### src/rtl/i2c_target.sv
// rtl/i2c_target.sv - I2C target that ACKs a 7-bit address and moves bytes to/from a byte interface
//
// Ports:
//   clock      system clock, at least 10x the SCL rate
//   Reset      asynchronous, active-high
//   SCL        bus clock from the pad (never driven here)
//   SDAIn      bus data from the pad
//   SDAOutLow  1 pulls SDA low; 0 releases the open-drain pad
//   RxData     last received write byte
//   RxValid    one-cycle pulse when RxData is new
//   TxData     byte to send on a read
//   TxRequest  one-cycle pulse asking the provider for the next TxData
//   Busy       high from START to STOP
//   AddrMatch  high while the current transaction addresses this target
//
// Build option: define I2C_TARGET_READ_EN to support read transactions.
// Without it, a read address is NACKed and TxRequest is tied 0.

module i2c_target #(
    parameter logic [6:0] ADDRESS     = 7'h48,
    parameter int         SYNC_STAGES = 2
) (
    input  logic       clock,
    input  logic       Reset,
    input  logic       SCL,
    input  logic       SDAIn,
    output logic       SDAOutLow,
    output logic [7:0] RxData,
    output logic       RxValid,
    input  logic [7:0] TxData,
    output logic       TxRequest,
    output logic       Busy,
    output logic       AddrMatch
);

`ifdef I2C_TARGET_READ_EN
    localparam bit READ_OK = 1'b1;
`else
    localparam bit READ_OK = 1'b0;
`endif

    typedef enum logic [2:0] {
        IDLE,
        ADDR,
        ADDR_ACK,
        RX_BYTE,
        RX_ACK,
        TX_BYTE,
        TX_ACK,
        IGNORE
    } state_t;

    // Synchronisers reset to 1 so an idle bus never looks like START/STOP.
    logic [SYNC_STAGES-1:0] scl_sync;
    logic [SYNC_STAGES-1:0] sda_sync;
    logic                   scl_prev;
    logic                   sda_prev;
    logic                   scl_s;
    logic                   sda_s;

    always_ff @(posedge clock or posedge Reset) begin
        if (Reset) begin
            scl_sync <= '1;
            sda_sync <= '1;
            scl_prev <= 1'b1;
            sda_prev <= 1'b1;
        end else begin
            scl_sync <= {scl_sync[SYNC_STAGES-2:0], SCL};
            sda_sync <= {sda_sync[SYNC_STAGES-2:0], SDAIn};
            scl_prev <= scl_sync[SYNC_STAGES-1];
            sda_prev <= sda_sync[SYNC_STAGES-1];
        end
    end

    assign scl_s = scl_sync[SYNC_STAGES-1];
    assign sda_s = sda_sync[SYNC_STAGES-1];

    logic scl_rise;
    logic scl_fall;
    logic start_det;
    logic stop_det;

    assign scl_rise  = scl_s & ~scl_prev;
    assign scl_fall  = ~scl_s & scl_prev;
    // SCL must be high in both samples so an SDA change near an SCL edge is not misread.
    assign start_det = scl_s & scl_prev & ~sda_s & sda_prev;
    assign stop_det  = scl_s & scl_prev & sda_s & ~sda_prev;

    state_t     state, state_next;
    logic [3:0] bit_cnt, bit_cnt_next;
    logic [7:0] shift, shift_next;
    logic [7:0] rx_data, rx_data_next;
    logic       rx_valid, rx_valid_next;
    logic       sda_low, sda_low_next;
    logic       addr_match, addr_match_next;
    logic       addr_ok;

    assign addr_ok = (shift[7:1] == ADDRESS) && (shift[7:1] != 7'h00)
                     && (!shift[0] || READ_OK);

`ifdef I2C_TARGET_READ_EN
    logic       rw, rw_next;
    logic [7:0] tx_shift, tx_shift_next;
    logic       tx_req, tx_req_next;
`else
    logic       unused_tx_data;
    assign unused_tx_data = ^TxData;
`endif

    always_ff @(posedge clock or posedge Reset) begin
        if (Reset) begin
            state      <= IDLE;
            bit_cnt    <= 4'd0;
            shift      <= 8'h00;
            rx_data    <= 8'h00;
            rx_valid   <= 1'b0;
            sda_low    <= 1'b0;
            addr_match <= 1'b0;
`ifdef I2C_TARGET_READ_EN
            rw         <= 1'b0;
            tx_shift   <= 8'h00;
            tx_req     <= 1'b0;
`endif
        end else begin
            state      <= state_next;
            bit_cnt    <= bit_cnt_next;
            shift      <= shift_next;
            rx_data    <= rx_data_next;
            rx_valid   <= rx_valid_next;
            sda_low    <= sda_low_next;
            addr_match <= addr_match_next;
`ifdef I2C_TARGET_READ_EN
            rw         <= rw_next;
            tx_shift   <= tx_shift_next;
            tx_req     <= tx_req_next;
`endif
        end
    end

    always_comb begin
        state_next      = state;
        bit_cnt_next    = bit_cnt;
        shift_next      = shift;
        rx_data_next    = rx_data;
        rx_valid_next   = 1'b0;
        sda_low_next    = sda_low;
        addr_match_next = addr_match;
`ifdef I2C_TARGET_READ_EN
        rw_next         = rw;
        tx_shift_next   = tx_shift;
        tx_req_next     = 1'b0;
`endif
        // Bus conditions take priority over any bit sampled in the same cycle.
        if (start_det) begin
            state_next      = ADDR;
            bit_cnt_next    = 4'd0;
            sda_low_next    = 1'b0;
            addr_match_next = 1'b0;
        end else if (stop_det) begin
            state_next      = IDLE;
            bit_cnt_next    = 4'd0;
            sda_low_next    = 1'b0;
            addr_match_next = 1'b0;
        end else begin
            case (state)
                ADDR: begin
                    if (scl_rise && bit_cnt != 4'd8) begin
                        shift_next   = {shift[6:0], sda_s};
                        bit_cnt_next = bit_cnt + 4'd1;
                    end else if (scl_fall && bit_cnt == 4'd8) begin
                        bit_cnt_next = 4'd0;
                        if (addr_ok) begin
                            state_next      = ADDR_ACK;
                            sda_low_next    = 1'b1;
                            addr_match_next = 1'b1;
`ifdef I2C_TARGET_READ_EN
                            rw_next         = shift[0];
`endif
                        end else begin
                            state_next = IGNORE;
                        end
                    end
                end
                ADDR_ACK: begin
                    // Entered on a fall; the next fall ends the ACK clock.
`ifdef I2C_TARGET_READ_EN
                    if (scl_rise && rw) begin
                        tx_req_next = 1'b1;
                    end else if (scl_fall) begin
                        if (rw) begin
                            state_next    = TX_BYTE;
                            tx_shift_next = TxData;
                            sda_low_next  = ~TxData[7];
                        end else begin
                            state_next    = RX_BYTE;
                            sda_low_next  = 1'b0;
                        end
                    end
`else
                    if (scl_fall) begin
                        state_next   = RX_BYTE;
                        sda_low_next = 1'b0;
                    end
`endif
                end
                RX_BYTE: begin
                    if (scl_rise && bit_cnt != 4'd8) begin
                        shift_next   = {shift[6:0], sda_s};
                        bit_cnt_next = bit_cnt + 4'd1;
                        if (bit_cnt == 4'd7) begin
                            rx_data_next  = {shift[6:0], sda_s};
                            rx_valid_next = 1'b1;
                        end
                    end else if (scl_fall && bit_cnt == 4'd8) begin
                        state_next   = RX_ACK;
                        bit_cnt_next = 4'd0;
                        sda_low_next = 1'b1;
                    end
                end
                RX_ACK: begin
                    if (scl_fall) begin
                        state_next   = RX_BYTE;
                        sda_low_next = 1'b0;
                    end
                end
`ifdef I2C_TARGET_READ_EN
                TX_BYTE: begin
                    // The initiator samples on the rise; the next bit moves to
                    // bit 7 then and is driven at the following fall.
                    if (scl_rise && bit_cnt != 4'd8) begin
                        tx_shift_next = {tx_shift[6:0], 1'b0};
                        bit_cnt_next  = bit_cnt + 4'd1;
                    end else if (scl_fall) begin
                        if (bit_cnt == 4'd8) begin
                            state_next   = TX_ACK;
                            bit_cnt_next = 4'd0;
                            sda_low_next = 1'b0;
                        end else begin
                            sda_low_next = ~tx_shift[7];
                        end
                    end
                end
                TX_ACK: begin
                    // bit_cnt=1 records that the initiator ACKed on the rise.
                    if (scl_rise) begin
                        if (sda_s) begin
                            state_next = IGNORE;
                        end else begin
                            tx_req_next  = 1'b1;
                            bit_cnt_next = 4'd1;
                        end
                    end else if (scl_fall && bit_cnt == 4'd1) begin
                        state_next    = TX_BYTE;
                        bit_cnt_next  = 4'd0;
                        tx_shift_next = TxData;
                        sda_low_next  = ~TxData[7];
                    end
                end
`endif
                default: begin
                end
            endcase
        end
    end

    assign SDAOutLow = sda_low;
    assign RxData    = rx_data;
    assign RxValid   = rx_valid;
    assign Busy      = (state != IDLE);
    assign AddrMatch = addr_match;
`ifdef I2C_TARGET_READ_EN
    assign TxRequest = tx_req;
`else
    assign TxRequest = 1'b0;
`endif

endmodule

### config.mk
export PLATFORM = ihp-sg13g2
export DESIGN_NAME = i2c_target
export DESIGN_NICKNAME = d
export VERILOG_FILES = /design/src/rtl/i2c_target.sv
export SDC_FILE = /design/constraint.sdc
export NUM_CORES = 1
export LEC_CHECK = 0
export BUFFER_PORTS_ARGS = -buffer_cell sg13g2_buf_1
export CAP_MARGIN = 30
export CELL_PAD_IN_SITES_DETAIL_PLACEMENT = 1
export CELL_PAD_IN_SITES_GLOBAL_PLACEMENT = 2
export CORE_MARGIN = 20
export CORE_UTILIZATION = 35
export DETAILED_ROUTE_END_ITERATION = 7
export PLACE_DENSITY = 0.86
export SLEW_MARGIN = 0
export SYNTH_ARGS = -nofsm -noshare
export SYNTH_HDL_FRONTEND = slang
export SYNTH_SLANG_ARGS = --single-unit
### constraint.sdc
create_clock -name clock -period 1.4 [get_ports clock]
set_clock_uncertainty 0.2 [all_clocks]
set_input_delay 0.07 -clock clock [delete_from_list [all_inputs] [get_ports clock]]
set_output_delay 0.07 -clock clock [all_outputs]
set_load 0.05 [all_outputs]
### ihp-sg13g2_excerpts/config.mk
# From ihp-sg13g2/config.mk (excerpt)
# A value set with ?= is a default, which the design's own settings replace.
export DONT_USE_CELLS += \
sg13g2_lgcp_1 \
sg13g2_sighold \
sg13g2_slgcp_1 \
sg13g2_dfrbp_2
export CORE_MARGIN ?= 17.5
export PLACE_DENSITY ?= 0.65
export MIN_ROUTING_LAYER    ?= Metal2
export MAX_ROUTING_LAYER    ?= Metal5
### ihp-sg13g2_excerpts/tech.lef
# From ihp-sg13g2/lef/sg13g2_tech.lef (excerpt)
LAYER Metal2
  TYPE ROUTING ;
  DIRECTION VERTICAL ;
  PITCH 0.48 ;
  WIDTH 0.20 ;
END Metal2
LAYER Metal3
  TYPE ROUTING ;
  DIRECTION HORIZONTAL ;
  PITCH 0.42 ;
  WIDTH 0.20 ;
END Metal3
LAYER Metal4
  TYPE ROUTING ;
  DIRECTION VERTICAL ;
  PITCH 0.48 ;
  WIDTH 0.20 ;
END Metal4
LAYER Metal5
  TYPE ROUTING ;
  DIRECTION HORIZONTAL ;
  PITCH 0.42 ;
  WIDTH 0.20 ;
END Metal5
# From ihp-sg13g2/lef/sg13g2_stdcell.lef (excerpt)
SITE CoreSite
  CLASS CORE ;
  SIZE 0.48 BY 3.78 ;
END CoreSite
### ihp-sg13g2_excerpts/setRC.tcl
# From ihp-sg13g2/setRC.tcl (excerpt)
# Resistance in kohm and capacitance in pF, per um of wire. Final timing uses extracted values instead.
set_layer_rc -layer Metal2 -resistance 2.53519E-03 -capacitance 1.69121E-04
set_layer_rc -layer Metal3 -resistance 1.54329E-03 -capacitance 1.82832E-04
set_layer_rc -layer Metal4 -resistance 6.31424E-04 -capacitance 1.66454E-04
set_layer_rc -layer Metal5 -resistance 6.84051E-04 -capacitance 8.57431E-05
set_wire_rc -signal -resistance 2.07259E-03 -capacitance 1.73072E-04
set_wire_rc -clock -resistance 2.48603E-03 -capacitance 1.44812E-04
### ihp-sg13g2_excerpts/cells.lib
/* Excerpt of the cell library that the flow read, with its values unchanged. It holds, for a
   selection of cell families, the type with the most total area after synthesis. Some cells of the
   worst setup path after synthesis are included. Delay tables are given for some arcs of that path.
   Other cells, attributes and tables are omitted. */
/* ihp-sg13g2/lib/sg13g2_stdcell_typ_1p20V_25C.lib */
library (sg13g2_stdcell_typ_1p20V_25C) {
  delay_model : table_lookup;
  capacitive_load_unit (1,pf);
  leakage_power_unit : "1pW";
  time_unit : "1ns";
  voltage_unit : "1V";
  nom_temperature : 25;
  nom_voltage : 1.2;
  operating_conditions (sg13g2_stdcell_typ_1p20V_25C) {
    process : 1;
    temperature : 25;
    voltage : 1.2;
  }
  lu_table_template (TIMING_DELAY_7x7ds1) {
    variable_1 : input_net_transition;
    variable_2 : total_output_net_capacitance;
  }
  cell (sg13g2_dfrbpq_1) {
    area : 48.9888;
    cell_leakage_power : 510.516;
    pin (Q) {
      direction : "output";
      function : "IQ";
      timing () {
        related_pin : "CLK";
        timing_sense : non_unate;
        timing_type : rising_edge;
        cell_rise (TIMING_DELAY_7x7ds1) {
          index_1 ("0.0186, 0.0966, 0.174, 0.3294, 0.6408, 1.263, 2.5074");
          index_2 ("0.001, 0.0234, 0.039, 0.0648, 0.108, 0.18, 0.3");
          values ( \
            "0.156312, 0.221556, 0.264872, 0.336742, 0.456284, 0.655461, 0.98727", \
            "0.193883, 0.259702, 0.303134, 0.374646, 0.494267, 0.693571, 1.02603", \
            "0.219552, 0.28525, 0.328671, 0.400172, 0.519756, 0.718981, 1.05283", \
            "0.258003, 0.323679, 0.367198, 0.438686, 0.558207, 0.75734, 1.0894", \
            "0.313349, 0.378983, 0.422406, 0.494019, 0.613563, 0.812697, 1.14462", \
            "0.389671, 0.455303, 0.498808, 0.570266, 0.689911, 0.889149, 1.22102", \
            "0.492522, 0.55849, 0.601935, 0.673454, 0.793027, 0.992345, 1.32417" \
          );
        }
      }
    }
    pin (CLK) {
      direction : "input";
      capacitance : 0.00276968;
    }
    pin (D) {
      direction : "input";
      capacitance : 0.00141962;
    }
    pin (RESET_B) {
      direction : "input";
      capacitance : 0.00508666;
    }
    ff (IQ,IQN) {
      clear : "RESET_B'";
      clocked_on : "CLK";
      next_state : "D";
    }
  }
  cell (sg13g2_inv_1) {
    area : 5.4432;
    cell_leakage_power : 63.0032;
    pin (Y) {
      direction : "output";
      function : "!(A)";
    }
    pin (A) {
      direction : "input";
      capacitance : 0.00286745;
    }
  }
  cell (sg13g2_mux2_1) {
    area : 18.144;
    cell_leakage_power : 246.339;
    pin (X) {
      direction : "output";
      function : "(!S*A0)+(S*A1)";
    }
    pin (A0) {
      direction : "input";
      capacitance : 0.00278055;
    }
    pin (A1) {
      direction : "input";
      capacitance : 0.00288461;
    }
    pin (S) {
      direction : "input";
      capacitance : 0.00505031;
    }
  }
  cell (sg13g2_nand2_2) {
    area : 10.8864;
    pin (Y) {
      direction : "output";
      function : "!(A*B)";
      timing () {
        related_pin : "B";
        timing_sense : negative_unate;
        timing_type : combinational;
        cell_fall (TIMING_DELAY_7x7ds1) {
          index_1 ("0.0186, 0.0966, 0.174, 0.3294, 0.6408, 1.263, 2.5074");
          index_2 ("0.001, 0.0468, 0.078, 0.1296, 0.216, 0.36, 0.6");
          values ( \
            "0.0335398, 0.133185, 0.199677, 0.309473, 0.493418, 0.799786, 1.31017", \
            "0.0573555, 0.170153, 0.237361, 0.347459, 0.53152, 0.838136, 1.34871", \
            "0.0707263, 0.201703, 0.271956, 0.383336, 0.567648, 0.874229, 1.38559", \
            "0.0874377, 0.253501, 0.332187, 0.450887, 0.638709, 0.946017, 1.45676", \
            "0.109149, 0.33448, 0.431088, 0.567201, 0.771483, 1.08904, 1.60204", \
            "0.141235, 0.454795, 0.580609, 0.752435, 0.993675, 1.34648, 1.8855", \
            "0.190172, 0.620193, 0.797667, 1.02807, 1.33693, 1.76615, 2.37824" \
          );
        }
      }
    }
    pin (A) {
      direction : "input";
      capacitance : 0.00559162;
    }
    pin (B) {
      direction : "input";
      capacitance : 0.00571313;
    }
  }
  cell (sg13g2_nand3_1) {
    area : 9.072;
    cell_leakage_power : 87.1848;
    pin (Y) {
      direction : "output";
      function : "!(A*B*C)";
    }
    pin (A) {
      direction : "input";
      capacitance : 0.00287977;
    }
    pin (B) {
      direction : "input";
      capacitance : 0.00300949;
    }
    pin (C) {
      direction : "input";
      capacitance : 0.00297917;
    }
  }
  cell (sg13g2_nor4_2) {
    area : 21.7728;
    pin (Y) {
      direction : "output";
      function : "!(A+B+C+D)";
      timing () {
        related_pin : "B";
        timing_sense : negative_unate;
        timing_type : combinational;
        cell_rise (TIMING_DELAY_7x7ds1) {
          index_1 ("0.0186, 0.0966, 0.174, 0.3294, 0.6408, 1.263, 2.5074");
          index_2 ("0.001, 0.0468, 0.078, 0.1296, 0.216, 0.36, 0.6");
          values ( \
            "0.106402, 0.381209, 0.565723, 0.870422, 1.38039, 2.23012, 3.64633", \
            "0.131772, 0.407908, 0.592791, 0.898184, 1.40872, 2.25888, 3.6756", \
            "0.148284, 0.429142, 0.614416, 0.91995, 1.43094, 2.28123, 3.69725", \
            "0.171035, 0.469407, 0.655678, 0.961455, 1.47611, 2.32276, 3.73989", \
            "0.198486, 0.541047, 0.735455, 1.04524, 1.55715, 2.40812, 3.82583", \
            "0.229612, 0.652975, 0.869757, 1.19948, 1.724, 2.5772, 3.99471", \
            "0.283305, 0.82364, 1.08197, 1.45514, 2.02385, 2.90841, 4.33699" \
          );
        }
      }
    }
    pin (A) {
      direction : "input";
      capacitance : 0.00575888;
    }
    pin (B) {
      direction : "input";
      capacitance : 0.00571716;
    }
    pin (C) {
      direction : "input";
      capacitance : 0.00567206;
    }
    pin (D) {
      direction : "input";
      capacitance : 0.00553397;
    }
  }
  cell (sg13g2_o21ai_1) {
    area : 9.072;
    cell_leakage_power : 126.64;
    pin (Y) {
      direction : "output";
      function : "!((A1+A2)*B1)";
    }
    pin (A1) {
      direction : "input";
      capacitance : 0.00337155;
    }
    pin (A2) {
      direction : "input";
      capacitance : 0.0033406;
    }
    pin (B1) {
      direction : "input";
      capacitance : 0.00320963;
    }
  }
}
The excerpt's cells in the synthesized netlist
- instances and area (cell type ; number ; area of all instances (µm²)):
    dfrbpq_1 ; 32 ; 1567.6
    mux2_1 ; 16 ; 290.3
    o21ai_1 ; 9 ; 81.6
    nand3_1 ; 7 ; 63.5
    inv_1 ; 11 ; 59.9
    nor4_2 ; 1 ; 21.8
    nand2_2 ; 1 ; 10.9
    other types (20) ; 48 ; 466.3
    all cells ; 125 ; 2561.9

Worst setup path after synthesis, arc by arc
No wires, ideal clock.
- kind: reg-to-reg
- launch clock arrival: 0.0000 ns
- arc by arc (cell type ; arc ; edge in and out ; slew at the input (ns) ; output load (pF) ; arc delay (ns) ; arrival at the output (ns)):
    dfrbpq_1 ; CLK to Q ; rise to rise ; 0.0000 ; 0.0152 ; 0.1886 ; 0.1886
    nor2b_2 ; B_N to Y ; rise to rise ; 0.0716 ; 0.0185 ; 0.1561 ; 0.3446
    nand2_2 ; B to Y ; rise to fall ; 0.1006 ; 0.0109 ; 0.0826 ; 0.4272
    nor4_2 ; B to Y ; fall to rise ; 0.0571 ; 0.0408 ; 0.3582 ; 0.7853
    mux2_1 ; S to X ; rise to fall ; 0.3957 ; 0.0014 ; 0.2346 ; 1.0199
- arrival: 1.0199 ns
- data required time: 1.0766 ns
- setup slack: 0.0567 ns

==> summary.txt <==
status -> complete, no violations
Crit. End Element -> flip-flop
DRC errors left -> 0
Final #Nets -> 175
Mapped Avg Cell Area -> 20.5 µm²
drt via density -> 6.14
largest net degree at the start of global routing -> 9
clock sinks -> 32
slew margin rel. -> 0.909
synthesized area -> 0.00256 mm²
Worst VDD drop -> 2.86 mV
Initial Util -> 0.380
fin crit period -> 1290 ps
Hold WS -> 46.5 ps
Pleak -> 237 nW
Die W -> 126 µm
starting DRC count in detailed routing -> 30
Ys Warns -> 1
first-pass GRT wire length -> 6770 µm
share of cells above drive strength 1 -> 0.124
Routed Antenna Nets -> 0
Max Root-Sink Buffers -> 2
Port Buffers -> 15
die height -> 126 µm
row cnt -> 21
worst skew pair latency -> 220 ps
Metal4 WL -> 20 µm
Synthesized Nets -> 137
CP Data Required Time -> 1300 ps
Startpoint Class -> flip-flop
worst-case reg-to-reg path depth -> 5
Max Clk Rate -> 774 MHz
mean routed wirelength per cell -> 25.7 µm
crit path kind -> flip-flop to flip-flop
maxcap violations -> 0
antenna violations before repair -> 0
DRT Metal2 WL -> 2400 µm
WL final -> 4140 µm
sequential element share of the synthesized area -> 0.612
TritonRoute pass-1 iters -> 4
CP max stage delay -> 270 ps
overflow left after global routing -> 0
Area Growth Syn to Fin -> 16.9%
CP Max Fanout -> 8
WHS Path Cells -> 0
slowest CP cell -> dfrbpq_1
final core utilization -> 0.444
vias in the first global route -> 1084
clk slew on worst S/H paths -> 40 ps
routed wl Metal3 -> 1720 µm
CORE AREA -> 0.00674 mm²
H-tree depth -> 3
Post-DP HPWL -> 3130 µm
period utilization -> 0.923
TritonCTS clock tree -> built
post-CTS setup buffer count -> 0
max-fanout violation count -> 0
synth unique cells -> 27
TNS Setup -> 0 ps
final setup vio count -> 0
Synth area leader -> dfrbpq_1
n_taps -> 0
IO Count -> 25
DIE AREA -> 0.0158 mm²
Slew Viols, Final -> 0
RSZ-0062 raised after global routing -> false
pwr/cell area -> 758 mW/mm²
routability cong. -> 0.480
area share of the largest cell type after synthesis -> 0.612
Yosys reg bits -> 32
# diodes -> 0
Global Route Usage Sum -> 0.0396
Power Total -> 2.27 mW
synth top area cells -> dfrbpq_1, mux2_1, o21ai_1
critical path cell sequence -> or2_1, nor2_1, nor4_2, buf_8, mux2_1
data arrival time of the critical path -> 1190 ps
clock root buffer -> buf_4
top sig layer -> Metal4
Worst-Margin Slew -> 227 ps
final hold viol count -> 0
CTS buffer count -> 9
cell count after synthesis -> 125
Vias -> 989
Hold Crit Class -> flip-flop to flip-flop
[where the power goes]
part,total (mW),switching [mW],internal [mW]
clock network,0.430,0.196,0.234
logic,0.283,0.138,0.145
registers,1.56,0.108,1.45
[kinds of logic after synthesis]
logic type / count (synthesis) / share of synthesized area
simple gates: 44 / 0.166
xor+xnor: 2 / 0.0113
other cells: 1 / 0.00283
compound gates: 17 / 0.0652
buf+inv: 13 / 0.0290
mux: 16 / 0.113
flops: 32 / 0.612
[critical path, delay by kind of cell, from the launching register on]
kind	cells	cell delay [ps]
and+or+nand+nor	3	400
buffers and inverters	1	140
DFF	1	270
muxes	1	160
[routing by layer]
layer / global-route usage / vias to the layer above
Metal1: - / 531
Metal2: 0.103 / 454
Metal3: 0.0603 / 4
Metal4: 0 / 0
Metal5: 0 / -
[cell usage in the layout (no fill, tap or decap), drive strengths merged, types with 3 or more instances in the layout]
| master | Yosys | final |
|---|---|---|
| nand2b | 5 | 5 |
| dfrbpq | 32 | 32 |
| nor2b | 8 | 8 |
| nand4 | 5 | 5 |
| o21ai | 9 | 9 |
| nand3 | 7 | 7 |
| nor2 | 3 | 3 |
| a21oi | 5 | 5 |
| nor4 | 3 | 3 |
| nand2 | 7 | 7 |
| buf | 2 | 33 |
| dlygate4sd3 | 0 | 5 |
| mux2 | 16 | 16 |
| inv | 11 | 11 |
[through the flow]
stage / worst slack (ps) / area [µm²] / cells
CTS: 109 / 2990 / 161
global route: 51.2 / 2990 / 161
floorplan: 56.7 / 2560 / 125
global placement: 152 / 2780 / 147
detailed placement: 127 / 2780 / 147
finish: 107 / 2990 / 161
[Yosys cell counts]
cell type	instances
a21o_1	2
a21oi_1	5
a221oi_1	1
and2_1	1
and3_1	1
buf_1	2
dfrbpq_1	32
inv_1	11
mux2_1	16
nand2_1	6
nand2_2	1
nand2b_1	5
nand3_1	7
nand3b_1	1
nand4_1	5
nor2_1	3
nor2b_1	6
nor2b_2	2
nor3_1	1
nor4_1	2
nor4_2	1
o21ai_1	9
or2_1	1
or2_2	1
tielo	1
xnor2_1	1
xor2_1	1
[path summary, 6_finish.rpt]
check,startpoint,to,slack [ps]
worst min register to register,sda_sync[1],sda_prev,50
worst min-delay path,sda_sync[1],sda_prev,50
worst max register to register,bit_cnt[0],RxData[6],110
worst max-delay path,bit_cnt[0],RxData[6],110
max in group asynchronous,Reset,RxData[3],410
min in group asynchronous,Reset,sda_sync[0],330
[timing repair]
| action | in CTS | in global routing |
|---|---|---|
| resized for setup | 0 | 0 |
| hold buffers | 5 | 0 |
| endpoints found under the hold margin | 7 | 0 |
[final cells by class]
type	instances	area, µm²
Timing Repair Buffer	29	316
Clock buffer	9	131
Inverter	11	59.9
Fill cell	444	3750
Sequential cell	32	1570
Tie cell	1	7.26
Multi-Input combinational cell	79	913
[state kept, by name (all words and copies together), names as in the netlist, 2 cells and up]
name / cells
shift: 8
state: 3
bit_cnt: 4
scl_sync: 2
sda_sync: 2
RxData: 8
No activity file was read; power rests on OpenSTA's default activity.
